$ cat config.mk
export PLATFORM = ihp-sg13g2
export DESIGN_NAME = countdown_core
export DESIGN_NICKNAME = d
export VERILOG_FILES = /design/src/rtl/countdown_pkg.sv /design/src/rtl/countdown_dec.sv /design/src/rtl/countdown_core.sv
export SDC_FILE = /design/constraint.sdc
export NUM_CORES = 1
export LEC_CHECK = 0
export ABC_CLOCK_PERIOD_IN_PS = 1350
export BUFFER_PORTS_ARGS = -buffer_cell sg13g2_buf_2
export CAP_MARGIN = 20
export CORE_AREA = 35 35 98 101
export DETAILED_ROUTE_END_ITERATION = 6
export DIE_AREA = 0 0 133 136
export PLACE_DENSITY = 0.47
export SLEW_MARGIN = 5
export SYNTH_ARGS = -nofsm -noshare
export SYNTH_HDL_FRONTEND = slang
export SYNTH_SLANG_ARGS = --single-unit
export TNS_END_PERCENT = 30
$ cat constraint.sdc
create_clock -name GCLK_Pad -period 1.35 [get_ports GCLK_Pad]
set_clock_uncertainty 0.1 [all_clocks]
set_input_delay 0.0675 -clock GCLK_Pad [delete_from_list [all_inputs] [get_ports GCLK_Pad]]
set_output_delay 0.0675 -clock GCLK_Pad [all_outputs]
set_load 0.02 [all_outputs]
$ cat src/rtl/countdown_pkg.sv
// Shared types and defaults for the loadable down-counter.
// Build option AUTO_RELOAD_EN (see countdown_core) does not affect this package.
package countdown_pkg;

  localparam int unsigned CD_WIDTH_DEFAULT = 4;

  typedef enum logic [1:0] {
    StIdle = 2'd0,
    StRun  = 2'd1,
    StDone = 2'd2
  } cd_state_e;

  function automatic logic cd_is_idle(input cd_state_e st);
    return st == StIdle;
  endfunction

endpackage

$ cat src/rtl/countdown_dec.sv
// WIDTH-bit ripple decrementer built from a borrow chain (XOR2T/AND2T style).
// Flags a value of exactly one so the caller can detect the terminal step.
module countdown_dec #(
  parameter int unsigned WIDTH = 4
) (
  input  logic [WIDTH-1:0] a,
  output logic [WIDTH-1:0] diff,
  output logic             is_one
);

  logic [WIDTH-1:0] borrow;

  assign borrow[0] = 1'b1;

  for (genvar i = 1; i < WIDTH; i++) begin : g_borrow
    assign borrow[i] = ~a[i-1] & borrow[i-1];
  end

  for (genvar i = 0; i < WIDTH; i++) begin : g_diff
    assign diff[i] = a[i] ^ borrow[i];
  end

  assign is_one = (a == WIDTH'(1));

endmodule

$ cat src/rtl/countdown_core.sv
// Loadable down-counter with valid/ready load, enable, abort and a terminal-count pulse.
// Define AUTO_RELOAD_EN to keep running and reload the start value after each terminal count.
module countdown_core
  import countdown_pkg::*;
#(
  parameter int unsigned WIDTH = CD_WIDTH_DEFAULT
) (
  input  logic             GCLK_Pad,
  input  logic             rst_Pad,
  input  logic             load_Pad,
  input  logic [WIDTH-1:0] load_val_Pad,
  input  logic             en_Pad,
  input  logic             stop_Pad,
  output logic             ready_Pad,
  output logic [WIDTH-1:0] count_Pad,
  output logic             tc_Pad
);

  cd_state_e        state_q, state_d;
  logic [WIDTH-1:0] count_q, count_d;
  logic [WIDTH-1:0] reload_q, reload_d;
  logic             tc_q, tc_d;
  logic             ready_q, ready_d;

  logic [WIDTH-1:0] dec_diff;
  logic             dec_is_one;
  logic             is_zero;

  countdown_dec #(
    .WIDTH (WIDTH)
  ) u_dec (
    .a      (count_q),
    .diff   (dec_diff),
    .is_one (dec_is_one)
  );

  assign is_zero = (count_q == '0);

  always_comb begin
    state_d  = state_q;
    count_d  = count_q;
    reload_d = reload_q;
    tc_d     = 1'b0;

    unique case (state_q)
      StIdle: begin
        if (load_Pad) begin
          count_d  = load_val_Pad;
          reload_d = load_val_Pad;
          if (load_val_Pad == '0) begin
            state_d = StDone;
            tc_d    = 1'b1;
          end else begin
            state_d = StRun;
          end
        end
      end

      StRun: begin
        // Abort wins over both decrement and terminal count.
        if (stop_Pad) begin
          state_d = StIdle;
        end else if (en_Pad) begin
          if (dec_is_one) begin
            count_d = '0;
            tc_d    = 1'b1;
`ifdef AUTO_RELOAD_EN
            state_d = StRun;
`else
            state_d = StDone;
`endif
          end else if (is_zero) begin
`ifdef AUTO_RELOAD_EN
            count_d = reload_q;
`else
            count_d = count_q;
`endif
          end else begin
            count_d = dec_diff;
          end
        end
      end

      StDone: begin
        state_d = StIdle;
      end

      default: begin
        state_d = StIdle;
      end
    endcase

    // Registered copy of the next state's idle flag keeps ready glitch-free.
    ready_d = cd_is_idle(state_d);
  end

  always_ff @(posedge GCLK_Pad or posedge rst_Pad) begin
    if (rst_Pad) begin
      state_q  <= StIdle;
      count_q  <= '0;
      reload_q <= '0;
      tc_q     <= 1'b0;
      ready_q  <= 1'b1;
    end else begin
      state_q  <= state_d;
      count_q  <= count_d;
      reload_q <= reload_d;
      tc_q     <= tc_d;
      ready_q  <= ready_d;
    end
  end

  assign ready_Pad = ready_q;
  assign count_Pad = count_q;
  assign tc_Pad    = tc_q;

endmodule
$ cat ihp-sg13g2_excerpts/config.mk
# Excerpt of ihp-sg13g2/config.mk
# The design's config.mk overrides what is set with ?=.
export DONT_USE_CELLS += \
sg13g2_lgcp_1 \
sg13g2_sighold \
sg13g2_slgcp_1 \
sg13g2_dfrbp_2
export IO_PLACER_V ?= Metal2
export IO_PLACER_H ?= Metal3
export CORE_MARGIN ?= 17.5
export PLACE_DENSITY ?= 0.65
export MIN_ROUTING_LAYER    ?= Metal2
export MAX_ROUTING_LAYER    ?= Metal5
$ cat ihp-sg13g2_excerpts/tech.lef
# Excerpt of ihp-sg13g2/lef/sg13g2_tech.lef
LAYER Metal2
  TYPE ROUTING ;
  DIRECTION VERTICAL ;
  PITCH 0.48 ;
  WIDTH 0.20 ;
END Metal2
LAYER Metal3
  TYPE ROUTING ;
  DIRECTION HORIZONTAL ;
  PITCH 0.42 ;
  WIDTH 0.20 ;
END Metal3
LAYER Metal4
  TYPE ROUTING ;
  DIRECTION VERTICAL ;
  PITCH 0.48 ;
  WIDTH 0.20 ;
END Metal4
LAYER Metal5
  TYPE ROUTING ;
  DIRECTION HORIZONTAL ;
  PITCH 0.42 ;
  WIDTH 0.20 ;
END Metal5
# Excerpt of ihp-sg13g2/lef/sg13g2_stdcell.lef
SITE CoreSite
  CLASS CORE ;
  SIZE 0.48 BY 3.78 ;
END CoreSite
$ cat ihp-sg13g2_excerpts/setRC.tcl
# Excerpt of ihp-sg13g2/setRC.tcl
# kohm/um and pF/um, for estimates until the routed wires are extracted.
set_layer_rc -layer Metal2 -resistance 2.53519E-03 -capacitance 1.69121E-04
set_layer_rc -layer Metal3 -resistance 1.54329E-03 -capacitance 1.82832E-04
set_layer_rc -layer Metal4 -resistance 6.31424E-04 -capacitance 1.66454E-04
set_layer_rc -layer Metal5 -resistance 6.84051E-04 -capacitance 8.57431E-05
set_wire_rc -signal -resistance 2.07259E-03 -capacitance 1.73072E-04
set_wire_rc -clock -resistance 2.48603E-03 -capacitance 1.44812E-04
$ cat ihp-sg13g2_excerpts/cells.lib
/* An excerpt, not the whole library; the values are those that the flow read. It holds, for a
   selection of cell families, the type with the most instances after synthesis of run 1. It also
   covers part of the worst setup path after layout of run 1. Delay tables are given for some arcs
   of that path. Everything else is left out. */
/* ihp-sg13g2/lib/sg13g2_stdcell_typ_1p20V_25C.lib */
library (sg13g2_stdcell_typ_1p20V_25C) {
  delay_model : table_lookup;
  capacitive_load_unit (1,pf);
  leakage_power_unit : "1pW";
  time_unit : "1ns";
  voltage_unit : "1V";
  nom_temperature : 25;
  nom_voltage : 1.2;
  operating_conditions (sg13g2_stdcell_typ_1p20V_25C) {
    process : 1;
    temperature : 25;
    voltage : 1.2;
  }
  lu_table_template (TIMING_DELAY_7x7ds1) {
    variable_1 : input_net_transition;
    variable_2 : total_output_net_capacitance;
  }
  cell (sg13g2_a21oi_1) {
    area : 9.072;
    cell_leakage_power : 114.477;
    pin (Y) {
      direction : "output";
      function : "!((A1*A2)+B1)";
    }
    pin (A1) {
      direction : "input";
      capacitance : 0.00301392;
      rise_capacitance : 0.00298592;
      fall_capacitance : 0.00304192;
    }
    pin (A2) {
      direction : "input";
      capacitance : 0.00304949;
      rise_capacitance : 0.00309582;
      fall_capacitance : 0.00300316;
    }
    pin (B1) {
      direction : "input";
      capacitance : 0.00287829;
      rise_capacitance : 0.0029488;
      fall_capacitance : 0.00280779;
    }
  }
  cell (sg13g2_dfrbpq_1) {
    area : 48.9888;
    cell_leakage_power : 510.516;
    pin (Q) {
      direction : "output";
      function : "IQ";
    }
    pin (CLK) {
      direction : "input";
      capacitance : 0.00276968;
      rise_capacitance : 0.00296935;
      fall_capacitance : 0.00253673;
    }
    pin (D) {
      direction : "input";
      capacitance : 0.00141962;
      rise_capacitance : 0.00140953;
      fall_capacitance : 0.00142972;
    }
    pin (RESET_B) {
      direction : "input";
      capacitance : 0.00508666;
      rise_capacitance : 0.00509659;
      fall_capacitance : 0.00507838;
    }
    ff (IQ,IQN) {
      clear : "RESET_B'";
      clocked_on : "CLK";
      next_state : "D";
    }
  }
  cell (sg13g2_inv_1) {
    area : 5.4432;
    cell_leakage_power : 63.0032;
    pin (Y) {
      direction : "output";
      function : "!(A)";
    }
    pin (A) {
      direction : "input";
      capacitance : 0.00286745;
      rise_capacitance : 0.0029192;
      fall_capacitance : 0.00281571;
    }
  }
  cell (sg13g2_nor2_1) {
    area : 7.2576;
    cell_leakage_power : 82.9235;
    pin (Y) {
      direction : "output";
      function : "!(A+B)";
    }
    pin (A) {
      direction : "input";
      capacitance : 0.00304068;
      rise_capacitance : 0.00301218;
      fall_capacitance : 0.00306918;
    }
    pin (B) {
      direction : "input";
      capacitance : 0.00291906;
      rise_capacitance : 0.00299277;
      fall_capacitance : 0.00284534;
    }
  }
  cell (sg13g2_nor2b_2) {
    area : 12.7008;
    pin (Y) {
      direction : "output";
      function : "!(A+!B_N)";
      timing () {
        related_pin : "B_N";
        timing_sense : positive_unate;
        timing_type : combinational;
        cell_rise (TIMING_DELAY_7x7ds1) {
          index_1 ("0.0186, 0.0966, 0.174, 0.3294, 0.6408, 1.263, 2.5074");
          index_2 ("0.001, 0.0468, 0.078, 0.1296, 0.216, 0.36, 0.6");
          values ( \
            "0.0785573, 0.213982, 0.30378, 0.452294, 0.700361, 1.11411, 1.80351", \
            "0.116584, 0.252127, 0.34221, 0.490906, 0.739416, 1.15316, 1.84362", \
            "0.14183, 0.278166, 0.368214, 0.51686, 0.765546, 1.17908, 1.86885", \
            "0.178896, 0.316831, 0.406917, 0.555457, 0.803968, 1.21797, 1.90772", \
            "0.230183, 0.372619, 0.462722, 0.611102, 0.859727, 1.27363, 1.96328", \
            "0.299348, 0.451771, 0.541562, 0.690273, 0.938432, 1.35275, 2.04218", \
            "0.39223, 0.563752, 0.653312, 0.801278, 1.05065, 1.46385, 2.15312" \
          );
        }
      }
    }
    pin (A) {
      direction : "input";
      capacitance : 0.00567165;
      rise_capacitance : 0.00582798;
      fall_capacitance : 0.00551533;
    }
    pin (B_N) {
      direction : "input";
      capacitance : 0.00268047;
      rise_capacitance : 0.00272502;
      fall_capacitance : 0.00263592;
    }
  }
  cell (sg13g2_o21ai_1) {
    area : 9.072;
    cell_leakage_power : 126.64;
    pin (Y) {
      direction : "output";
      function : "!((A1+A2)*B1)";
      timing () {
        related_pin : "A2";
        timing_sense : negative_unate;
        timing_type : combinational;
        cell_rise (TIMING_DELAY_7x7ds1) {
          index_1 ("0.0186, 0.0966, 0.174, 0.3294, 0.6408, 1.263, 2.5074");
          index_2 ("0.001, 0.0234, 0.039, 0.0648, 0.108, 0.18, 0.3");
          values ( \
            "0.0584838, 0.216364, 0.323736, 0.501108, 0.797254, 1.29094, 2.11355", \
            "0.0878974, 0.251992, 0.359716, 0.537206, 0.834034, 1.32767, 2.1505", \
            "0.108542, 0.286795, 0.394957, 0.572486, 0.869307, 1.3633, 2.186", \
            "0.138326, 0.351492, 0.466028, 0.646014, 0.942668, 1.43697, 2.25916", \
            "0.182284, 0.454787, 0.590403, 0.787454, 1.09313, 1.58775, 2.4096", \
            "0.246029, 0.602823, 0.773941, 1.01491, 1.36082, 1.8818, 2.7062", \
            "0.341258, 0.812032, 1.03885, 1.34698, 1.78162, 2.39048, 3.28783" \
          );
        }
      }
    }
    pin (A1) {
      direction : "input";
      capacitance : 0.00337155;
      rise_capacitance : 0.00346418;
      fall_capacitance : 0.00327892;
    }
    pin (A2) {
      direction : "input";
      capacitance : 0.0033406;
      rise_capacitance : 0.00352754;
      fall_capacitance : 0.00315366;
    }
    pin (B1) {
      direction : "input";
      capacitance : 0.00320963;
      rise_capacitance : 0.00329962;
      fall_capacitance : 0.00311964;
    }
  }
}
==> The excerpt's cells in the synthesized netlist of run 1 <==
{ "synth_cell_usage": {"columns": ["lib_cell", "n", "total_area_um2"], "rows": [
  ["a21oi_1", 11, 99.8],
  ["dfrbpq_1", 7, 342.9],
  ["nor2_1", 7, 50.8],
  ["inv_1", 6, 32.7],
  ["o21ai_1", 5, 45.4],
  ["nor2b_2", 1, 12.7],
  ["types not in the excerpt (11)", 17, 188.6],
  ["all cells", 54, 772.9]
]} }

==> Worst setup path after layout of run 1, arc by arc <==
Loads are pin plus wire capacitance. Wire resistance can move a delay away from a plain table lookup.
{ "layout_launch": {"path_type": "flip-flop to flip-flop", "launch_clock_arrival_ns": 0.1516} }
{ "layout_arcs": {"columns": ["lib_cell", "arc", "edges", "wire_delay_in_ns", "in_slew_ns", "fanout", "load_pF", "cell_delay_ns", "t_out_ns"], "rows": [
  ["dfrbpq_1", "CLK -> Q", "rise -> rise", 0.0000, 0.0464, 8, 0.0326, 0.2604, 0.4121],
  ["nand3b_1", "B -> Y", "rise -> fall", 0.0005, 0.1377, 1, 0.0053, 0.1190, 0.5317],
  ["o21ai_1", "A2 -> Y", "fall -> rise", 0.0000, 0.0803, 5, 0.0204, 0.2227, 0.7545],
  ["nor2b_2", "B_N -> Y", "rise -> rise", 0.0002, 0.2300, 4, 0.0151, 0.1974, 0.9520],
  ["a21oi_1", "A1 -> Y", "rise -> fall", 0.0001, 0.0887, 1, 0.0049, 0.0843, 1.0365]
]} }
{ "layout_capture": {"arrival_ns": 1.0365, "t_required_ns": 1.2771, "path_slack_ns": 0.2406} }

==> reports/qor.csv, run 1 <==
stage,metric,value,unit
run_status,status,"finished, final reports clean",
logic_synthesis,Synth area leader,dfrbpq_1,
route,Routed WL,2060,um
route,residual DRC count,0,
route,WL Metal4,28,um
setup_path,kind of critical path,reg2reg,
global_routing,vias in the first global route,475,
route,WL Metal2,1030,um
setup_path,Crit Path Max Fanout,8,
setup_path,arrival time at the worst endpoint,1.04,ns
logic_synthesis,dominant synthesized flop cell,dfrbpq_1,
setup_path,crit path launch type,register,
sta,actual slew at the worst max-slew pin,0.233,ns
floorplanning,# IOs,15,
route,vias post-DR,445,
logic_synthesis,total number of yosys warnings,1,
pwr,power per cell area,831,mW/mm^2
route,Initial DRC Count,39,
clocking,clock transition at the registers of the reported paths,0.05,ns
pwr,Peak VDD IR,2300,uV
sta,Finish-stage setup viols,0,
sta,RSZ-0062 raised after global routing,false,
sta,Hold Slack,0.0557,ns
sta,FMAX,901,MHz
route,first-pass detailed-route iteration total,2,
floorplanning,chip height,136,um
clocking,Num CTS Buffers,3,
clocking,Resize count post-CTS,0,
route,"antenna viol nets, final",0,
logic_synthesis,synthesized area,773,um^2
clocking,H-tree levels,1,
floorplanning,num tapcells,0,
placement,placed insts,70,
placement,IO Port Bufs,14,
global_routing,GRT Util Overall,1.67,%
clocking,clk root buf,buf_2,
layout,Layout Cells excl Fill,74,
layout,fraction of layout cells with a size suffix above 1,24.3,%
global_routing,largest net degree at the start of global routing,9,
sta,max_slew headroom,90.7,%
layout,Nets,84,
clocking,clock sink count,7,
global_routing,GRT overflow,0,
layout,synth-to-layout area growth,21.6,%
logic_synthesis,list of most frequent post-synthesis cells,"a21oi_1, dfrbpq_1, nor2_1",
setup_path,Crit. End Element,register,
route,Avg WL per Cell,27.8,um
logic_synthesis,#FFs+latches synth,7,
placement,Routability Congestion,0.476,
logic_synthesis,sequential-to-total area share from yosys stat,44.4,%
layout,Inserted Diodes,0,
logic_synthesis,most frequent cell after synthesis,a21oi_1,
hold_path,worst hold path type,in2reg,
clocking,# hold bufs at CTS,0,
clocking,"Clk Latency, worst-skew pair",0.15,ns
sta,"Slew Viols, Final",0,
global_routing,initial antenna violation count,0,
floorplanning,Core Area,0.00380,mm^2
placement,"Cell Area, Placed",907,um^2
floorplanning,die area,0.0181,mm^2
clocking,setup bufs post-CTS,0,
clocking,Clock Path Buffers,2,
run,max-capacitance violation count,0,
setup_path,Crit path required time,1.28,ns
sta,setup_tns,0,ns
floorplanning,Die W,133,um
route,max layer used,Metal4,
logic_synthesis,"Avg Cell Area, Syn",14.3,um^2
logic_synthesis,post-synth top area share,44.4,%
layout,final instance area,940,um^2
clocking,TritonCTS clock tree,done,
logic_synthesis,syn nets,63,
global_routing,first-pass GRT wire length,3200,um
pwr,Total Power,0.781,mW
route,vias per cell,6.01,
route,Metal3 Wirelength,995,um
floorplanning,Starting Density,20.3,%
floorplanning,# rows,16,
logic_synthesis,Post-Syn Instances,54,
sta,crit share post-route,82.2,%
logic_synthesis,Synth area leaders,"dfrbpq_1, a21oi_1, nor2_1",
sta,max-fanout violation count,0,
sta,Tmin final,1.11,ns
sta,final hold vios,0,
placement,post-DP HPWL,1710,um
pwr,Static Leakage,180,nW
logic_synthesis,Netlist cell types,17,
[through the flow]
stage          utilization [%]  setup slack, ns
3_5_place_dp              23.9            0.262
6_report                  24.7            0.241
5_1_grt                   24.7            0.167
3_3_place_gp              23.9            0.247
2_1_floorplan                -            0.343
4_1_cts                   24.7            0.240
[registers in the layout, indices dropped and copies added, names as in the netlist]
name and count:
tc_Pad 1, count_Pad 4, ready_Pad 1, state_q 1
[final timing paths]
path / from / endpoint / slack, ns / depth (start not counted)
worst max register to register: state_q[0] / count_Pad[1] / 0.24 / 4
worst min-delay path: load_val_Pad[3] / count_Pad[3] / 0.06 / 3
worst min register to register: count_Pad[3] / count_Pad[3] / 0.26 / 2
worst max-delay path: state_q[0] / count_Pad[1] / 0.24 / 4
max in group asynchronous: rst_Pad / count_Pad[2] / 0.94 / 2
min in group asynchronous: rst_Pad / ready_Pad / 0.18 / 2
[placed cells by master (no fill, tap or decap)]
cell type | Yosys | layout
or3_1 | 1 | 1
buf_1 | 0 | 3
nand3b_1 | 2 | 2
a21oi_1 | 11 | 11
a22oi_1 | 2 | 2
nor2_1 | 7 | 7
o21ai_1 | 5 | 5
nand2b_1 | 1 | 1
nor2b_2 | 1 | 1
inv_1 | 6 | 7
nand4_1 | 1 | 1
nand2_1 | 1 | 1
dfrbpq_1 | 7 | 7
nand3_1 | 2 | 2
or4_1 | 2 | 2
nor2b_1 | 2 | 2
buf_2 | 0 | 17
nor4_1 | 2 | 2
[layer usage]
metal | global-route usage [%] | vias to the layer above
Metal5 | 0 | -
Metal4 | 0.228 | 0
Metal3 | 2.78 | 4
Metal2 | 3.80 | 203
Metal1 | - | 238
[critical path, stage by stage (launching register included)]
cell and delay, ns:
dfrbpq_1 0.26, nand3b_1 0.12, o21ai_1 0.22, nor2b_2 0.20
a21oi_1 0.08
[kinds of logic (layout without fill, tap and decap cells)]
family / after synthesis / after routing / synth area share [%]
DFF: 7 / 7 / 44.4
AOI/OAI and AO/OA: 18 / 18 / 21.6
and+or+nand+nor: 22 / 22 / 27.9
buffers and inverters: 7 / 27 / 6.10
[cell type report]
cell class              count  area, um^2
clock buffers               3        27.2
clock inverters             1        5.44
multi-input cells          40         383
repair buffers             17         149
fillers                   280        2860
flip-flops and latches      7         343
inverters                   6        32.7
[power by group]
group          internal (mW)  switching (mW)
combinational         0.0975           0.174
sequential             0.371          0.0453
clock                 0.0460          0.0473
total                  0.514           0.267
(Power assumes the default switching activity.)
==> run 2, diff against run 1 <==
--- a/config.mk
+++ b/config.mk
@@ -5,7 +5,7 @@
 export SDC_FILE = /design/constraint.sdc
 export NUM_CORES = 1
 export LEC_CHECK = 0
-export ABC_CLOCK_PERIOD_IN_PS = 1350
+export ABC_CLOCK_PERIOD_IN_PS = 1100
 export BUFFER_PORTS_ARGS = -buffer_cell sg13g2_buf_2
 export CAP_MARGIN = 20
 export CORE_AREA = 35 35 98 101
==> constraint.sdc (replaced) <==
create_clock -name GCLK_Pad -period 1.1 [get_ports GCLK_Pad]
set_clock_uncertainty 0.1 [all_clocks]
set_input_delay 0.055 -clock GCLK_Pad [delete_from_list [all_inputs] [get_ports GCLK_Pad]]
set_output_delay 0.055 -clock GCLK_Pad [all_outputs]
set_load 0.02 [all_outputs]
==> run 2 against run 1 <==
Effect of this change: via count grew 7.9%; register-to-register slack got worse by 0.10 ns; clock power is 24% higher; maximum frequency grew 15%; total power increased by 26%; die area unchanged; non-clock buffer count increased by 6; cell area rose by 5.0%; count of clock-buffer cells in the layout is the same.
==> reports/qor.csv, run 2 (synthesis results as in run 1) <==
stage,metric,value,unit,change
pwr,Peak VDD IR,1960,uV,-15%
floorplanning,die area,0.0181,mm^2,unchanged
setup_path,CP endpoint,count_Pad[2],,
layout,"commonest non-fill, non-tap cell in the layout",buf_2,,
sta,FMAX,1040,MHz,+15%
layout,max reg flops,4,,unchanged
floorplanning,# rows,16,,unchanged
layout,Nets,90,,+7.1%
route,Initial DRC Count,17,,-56%
clocking,H-tree levels,1,,unchanged
pwr,Static Leakage,177,nW,-1.3%
route,"antenna viol nets, final",0,,unchanged
floorplanning,# IOs,15,,unchanged
global_routing,first-pass GRT wire length,3000,um,-6.1%
route,vias per cell,6.00,,-0.22%
setup_path,r2r setup slk,0.14,ns,-0.10 ns
setup_path,crit path launch type,register,,
clocking,clock sink count,7,,unchanged
placement,IO Port Bufs,14,,unchanged
clocking,clk root buf,buf_2,,
global_routing,GRT overflow,0,,unchanged
sta,final hold vios,0,,unchanged
floorplanning,num tapcells,0,,unchanged
setup_path,Crit Path Max Fanout,5,,-3
clocking,clock transition at the registers of the reported paths,0.04,ns,about the same
pwr,Clock power frac,11.8,%,-0.2 points
route,residual DRC count,0,,unchanged
route,vias post-DR,480,,+7.9%
hold_path,worst hold path type,in2reg,,
route,first-pass detailed-route iteration total,4,,+2
layout,most frequent cells in the layout,"buf_2, a21oi_1",,
run_status,status,"finished, final reports clean",,
layout,Multi-input gate area,383,um^2,unchanged
route,Routed WL,2040,um,-0.63%
setup_path,Crit. End Element,register,,
pwr,Sw Ratio,33.7,%,-0.48 points
floorplanning,Core Area,0.00380,mm^2,unchanged
setup_path,Reg2Reg Launch Point,state_q[0],,
setup_path,Crit path required time,1.03,ns,-0.25 ns
clocking,"Clk Latency, worst-skew pair",0.15,ns,about the same
clocking,setup bufs post-CTS,0,,unchanged
clocking,Clock Path Buffers,2,,unchanged
floorplanning,chip height,136,um,unchanged
clocking,Resize count post-CTS,0,,unchanged
layout,Seq. cell area,343,um^2,unchanged
clocking,# hold bufs at CTS,0,,unchanged
clocking,Num CTS Buffers,3,,unchanged
pwr,sw power,0.331,mW,+24%
setup_path,arrival time at the worst endpoint,0.90,ns,-0.14 ns
layout,synth-to-layout area growth,27.7,%,
pwr,Seq pwr share,48.7,%,-4.6 points
run,max-capacitance violation count,0,,unchanged
setup_path,worst flop-to-flop path endpoint,count_Pad[2],,
floorplanning,Starting Density,20.3,%,unchanged
pwr,Total Power,0.985,mW,+26%
pwr,Int Power,0.653,mW,+27%
floorplanning,Die W,133,um,unchanged
layout,fraction of layout cells with a size suffix above 1,25.0,%,+0.68 points
global_routing,GRT Util Overall,1.57,%,-0.10 points
sta,max_slew headroom,92.3,%,+1.6 points
placement,post-DP HPWL,1740,um,+2.0%
sta,setup_tns,0,ns,unchanged
route,Avg WL per Cell,25.6,um,-8.1%
setup_path,kind of critical path,reg2reg,,
sta,RSZ-0062 raised after global routing,false,,
global_routing,vias in the first global route,469,,-1.3%
pwr,power per cell area,998,mW/mm^2,+20%
layout,Layout fillers,281,,+0.36%
layout,Inserted Diodes,0,,unchanged
sta,actual slew at the worst max-slew pin,0.193,ns,-0.0399 ns
sta,Tmin final,0.962,ns,-0.148 ns
sta,crit share post-route,87.4,%,+5.3 points
global_routing,initial antenna violation count,0,,unchanged
clocking,TritonCTS clock tree,done,,
pwr,combinational share of power,39.5,%,+4.7 points
setup_path,Worst Setup SP,state_q[0],,
sta,Finish-stage setup viols,0,,unchanged
global_routing,largest net degree at the start of global routing,9,,unchanged
setup_path,Reg2Reg Depth,5,,+1
sta,max-fanout violation count,0,,unchanged
placement,Routability Congestion,0.480,,+0.76%
sta,"Slew Viols, Final",0,,unchanged
-- run 2: cell types whose count changed in the layout (fill, tap and decap cells not counted) --
| cell | previous run | this run |
|---|---|---|
| buf_1 | 3 | 7 |
| buf_2 | 17 | 19 |
-- run 2: metal layers --
layer   routed length [um]  global-route usage (%)  vias up
Metal5                   0                       0        -
Metal4                  43                       0        0
Metal3                 963                    2.68       13
Metal2                1040                    3.70      216
Metal1                   -                       -      251
-- run 2: cell type report --
type | instances | area share [%]
Clock buffer | 3 | 2.76
Inverter | 6 | 3.31
Multi-Input combinational cell | 40 | 38.8
Clock inverter | 1 | 0.551
Sequential cell | 7 | 34.7
Timing Repair Buffer | 23 | 19.9
-- run 2: worst min path at each step --
stage          depth (start not counted)  slack [ns]            start      endpoint
2_1_floorplan                          2         0.1  load_val_Pad[0]  count_Pad[0]
3_3_place_gp                           3        0.20  load_val_Pad[2]  count_Pad[2]
3_5_place_dp                           3        0.20  load_val_Pad[0]  count_Pad[0]
4_1_cts                                3        0.04  load_val_Pad[0]  count_Pad[0]
5_1_grt                                3        0.04  load_val_Pad[0]  count_Pad[0]
6_report                               3        0.03  load_val_Pad[0]  count_Pad[0]
-- run 2: power groups by stage --
stage | Clock, mW | Sequential (mW) | Combinational (mW)
floorplan | 0 | 0.566 | 0.133
global placement | 0 | 0.483 | 0.398
detailed placement | 0 | 0.484 | 0.392
CTS | 0.117 | 0.480 | 0.395
global route | 0.126 | 0.488 | 0.439
finish | 0.116 | 0.479 | 0.389
-- run 2: metrics by stage --
stage / hold slack (ns) / area, um^2 / setup WS [ns] / std cells / utilization [%]
3_5_place_dp: 0.198 / 945 / 0.0876 / 75 / 24.9
3_3_place_gp: 0.203 / 945 / 0.108 / 75 / 24.9
6_report: 0.0335 / 987 / 0.138 / 80 / 26.0
2_1_floorplan: 0.0998 / 773 / 0.0925 / 54 / -
4_1_cts: 0.0355 / 978 / 0.0801 / 79 / 25.7
5_1_grt: 0.0415 / 987 / 0.0482 / 80 / 26.0
-- run 2: worst max-delay path, stage by stage (launching register included) --
cell,delay (ns)
dfrbpq_1,0.22
nand3b_1,0.10
o21ai_1,0.10
buf_2,0.11
nor2b_2,0.14
a22oi_1,0.07
==> run 3, diff against run 2 <==
--- a/config.mk
+++ b/config.mk
@@ -5,13 +5,13 @@
 export SDC_FILE = /design/constraint.sdc
 export NUM_CORES = 1
 export LEC_CHECK = 0
-export ABC_CLOCK_PERIOD_IN_PS = 1100
-export BUFFER_PORTS_ARGS = -buffer_cell sg13g2_buf_2
+export ABC_CLOCK_PERIOD_IN_PS = 800
 export CAP_MARGIN = 20
 export CORE_AREA = 35 35 98 101
 export DETAILED_ROUTE_END_ITERATION = 6
 export DIE_AREA = 0 0 133 136
-export PLACE_DENSITY = 0.47
+export DONT_BUFFER_PORTS = 1
+export PLACE_DENSITY = 0.44
 export SLEW_MARGIN = 5
 export SYNTH_ARGS = -nofsm -noshare
 export SYNTH_HDL_FRONTEND = slang
==> constraint.sdc (replaced) <==
create_clock -name GCLK_Pad -period 0.8 [get_ports GCLK_Pad]
set_clock_uncertainty 0.1 [all_clocks]
set_input_delay 0.04 -clock GCLK_Pad [delete_from_list [all_inputs] [get_ports GCLK_Pad]]
set_output_delay 0.04 -clock GCLK_Pad [all_outputs]
set_load 0.02 [all_outputs]
==> run 3 against run 2 <==
Effect of this change: the flow now finishes with violations (hold timing, setup timing); sequential share of layout area is 3.2 points lower; setup slack worse by 0.31 ns; sequential power is 46% higher; routed wire length up 11%; total power grew 51%; flip-flop and latch count did not move; via count increased by 6.9%; worst hold slack worse by 0.036 ns; register-to-register slack got worse by 0.31 ns; first-iteration DRC count rose by 76%.
==> reports/qor.csv, run 3 (synthesis results as in run 1) <==
stage,metric,value,unit,change
layout,Multi-input gate area,401,um^2,+4.7%
hold_path,hold path endpoint,state_q[0],,
hold_path,Min-Delay Startpoint,load_Pad,,
clocking,clock transition at the registers of the reported paths,0.05,ns,about the same
floorplanning,Starting Density,20.3,%,unchanged
global_routing,initial antenna violation count,0,,unchanged
floorplanning,Die W,133,um,unchanged
clocking,H-tree levels,1,,unchanged
global_routing,first-pass GRT wire length,3380,um,+13%
sta,Hold Slack,-0.00264,ns,-0.0361 ns
global_routing,GRT Util Overall,1.74,%,+0.17 points
sta,max-fanout violation count,0,,unchanged
sta,Finish-stage setup viols,7,,+7
global_routing,GRT overflow,0,,unchanged
clocking,clock sink count,7,,unchanged
route,Avg WL per Cell,26.2,um,+2.5%
layout,Seq. cell area,352,um^2,+2.6%
global_routing,Metal3 Use GR,3.03,%,+0.35 points
pwr,Peak VDD IR,5920,uV,+200%
pwr,Sw Ratio,32.8,%,-0.85 points
floorplanning,chip height,136,um,unchanged
clocking,clk root buf,buf_2,,
placement,Routability Congestion,0.480,,unchanged
layout,Inserted Diodes,0,,unchanged
placement,post-DP HPWL,1860,um,+6.8%
pwr,sw power,0.487,mW,+47%
route,first-pass detailed-route iteration total,4,,unchanged
floorplanning,die area,0.0181,mm^2,unchanged
route,vias per cell,5.90,,-1.7%
setup_path,Reg2Reg Launch Point,state_q[0],,
sta,FMAX,1030,MHz,-0.74%
placement,"Cell Area, Placed",954,um^2,+0.96%
pwr,Int Power,0.998,mW,+53%
global_routing,largest net degree at the start of global routing,8,,-1
global_routing,busiest layer in global routing,Metal2,,
floorplanning,Core Area,0.00380,mm^2,unchanged
setup_path,worst flop-to-flop path endpoint,count_Pad[2],,
sta,actual slew at the worst max-slew pin,0.199,ns,+0.00607 ns
sta,RSZ-0062 raised after global routing,true,,
pwr,Static Leakage,169,nW,-4.8%
route,Initial DRC Count,30,,+13
layout,Layout fillers,281,,unchanged
floorplanning,num tapcells,0,,unchanged
route,vias post-DR,513,,+6.9%
setup_path,crit path launch type,register,,
sta,setup_tns,-0.882,ns,-0.882 ns
layout,max reg flops,4,,unchanged
sta,max_slew headroom,92.1,%,-0.24 points
pwr,combinational share of power,42.1,%,+2.6 points
layout,synth-to-layout area growth,44.6,%,
route,"antenna viol nets, final",0,,unchanged
layout,final instance area,0.00112,mm^2,+13%
sta,"Slew Viols, Final",0,,unchanged
clocking,TritonCTS clock tree,done,,
global_routing,GRT Metal2 Usage,4.03,%,+0.33 points
sta,Final WS setup,-0.169,ns,-0.307 ns
clocking,Num CTS Buffers,3,,unchanged
setup_path,Reg2Reg Depth,5,,unchanged
run_status,status,finished with violations,,
global_routing,vias in the first global route,489,,+4.3%
floorplanning,# IOs,15,,unchanged
setup_path,Crit path required time,0.73,ns,-0.30 ns
global_routing,Metal4 usage,0,%,unchanged
sta,Tmin final,0.969,ns,+0.00715 ns
pwr,Seq pwr share,47.1,%,-1.6 points
setup_path,Crit Path Max Fanout,4,,-1
setup_path,r2r setup slk,-0.17,ns,-0.31 ns
sta,crit share post-route,121,%,+34 points
setup_path,kind of critical path,reg2reg,,
floorplanning,# rows,16,,unchanged
sta,final hold vios,1,,+1
hold_path,WHS Path Cells,3,,unchanged
hold_path,worst hold path type,in2reg,,
setup_path,arrival time at the worst endpoint,0.89,ns,about the same
placement,IO Port Bufs,0,,-14
clocking,Clock Path Buffers,2,,unchanged
setup_path,Crit. End Element,register,,
layout,most frequent cells in the layout,"buf_1, a21oi_1, inv_1, nor2_1, buf_2",,
layout,"commonest non-fill, non-tap cell in the layout",buf_1,,
route,Routed WL,2280,um,+11%
pwr,Clock power frac,10.8,%,-1.0 points
pwr,power per cell area,1330,mW/mm^2,+33%
run,max-capacitance violation count,0,,unchanged
clocking,"Clk Latency, worst-skew pair",0.15,ns,about the same
layout,fraction of layout cells with a size suffix above 1,20.7,%,-4.3 points
run_status,violated checks,"hold timing, setup timing",,
layout,Nets,97,,+7.8%
route,residual DRC count,0,,unchanged
## run 3: routing by layer
metal   share of wire (%)  wire length [um]
Metal5                  0                 0
Metal2                 51              1170
Metal4               0.83                19
Metal3                 48              1080
## run 3: area by class of cell
cell class	count	share of cell area, %
clock buffer	3	2.44
sequential	7	31.5
clock inverter	1	0.487
timing repair buffer	30	26.8
inverter	6	2.92
multi-input combinational	40	35.9
## run 3: how the worst max path moves through the flow
stage                       startpoint      endpoint  slack (ns)  cells past startpoint
after floorplan           count_Pad[1]  count_Pad[0]       -0.12                      4
after global placement      state_q[0]  count_Pad[3]       -0.21                      5
after detailed placement    state_q[0]  count_Pad[3]       -0.18                      5
after CTS                   state_q[0]  count_Pad[2]       -0.14                      4
after global routing        state_q[0]  count_Pad[0]       -0.21                      6
final                       state_q[0]  count_Pad[2]       -0.17                      5
## run 3: worst max-delay path, cell delays in order, from the launching register on
cell and delay (ns):
dfrbpq_2 0.20, buf_1 0.08, nand2b_1 0.10, o21ai_1 0.10, nor2b_2 0.19, a22oi_1 0.08
## run 3: power by group through the flow
stage / combinational, mW / clock, mW / sequential, mW
2_1_floorplan: 0.188 / 0 / 0.810
3_3_place_gp: 0.584 / 0 / 0.705
3_5_place_dp: 0.572 / 0 / 0.702
4_1_cts: 0.605 / 0.168 / 0.697
5_1_grt: 0.704 / 0.181 / 0.708
6_report: 0.625 / 0.161 / 0.699
## run 3: stage by stage
step | hold slack [ns] | util, % | cells | setup slack, ns | total power, mW
2_1_floorplan | 0.0835 | - | 54 | -0.124 | 0.998
3_3_place_gp | 0.114 | 25.1 | 75 | -0.206 | 1.29
3_5_place_dp | 0.103 | 25.1 | 75 | -0.177 | 1.27
4_1_cts | 0.00292 | 28.4 | 84 | -0.145 | 1.47
5_1_grt | 0.0266 | 29.4 | 87 | -0.214 | 1.59
6_report | -0.00264 | 29.4 | 87 | -0.169 | 1.49
## run 3: what timing repair did
| action | 4_1_cts | 5_1_grt |
|---|---|---|
| setup buffers | 0 | 3 |
| gates resized for setup | 3 | 2 |
| setup endpoints to repair | 7 | 7 |
| pin swaps | 3 | 2 |
| hold endpoints to repair | 7 | 0 |
| hold buffers | 5 | 0 |
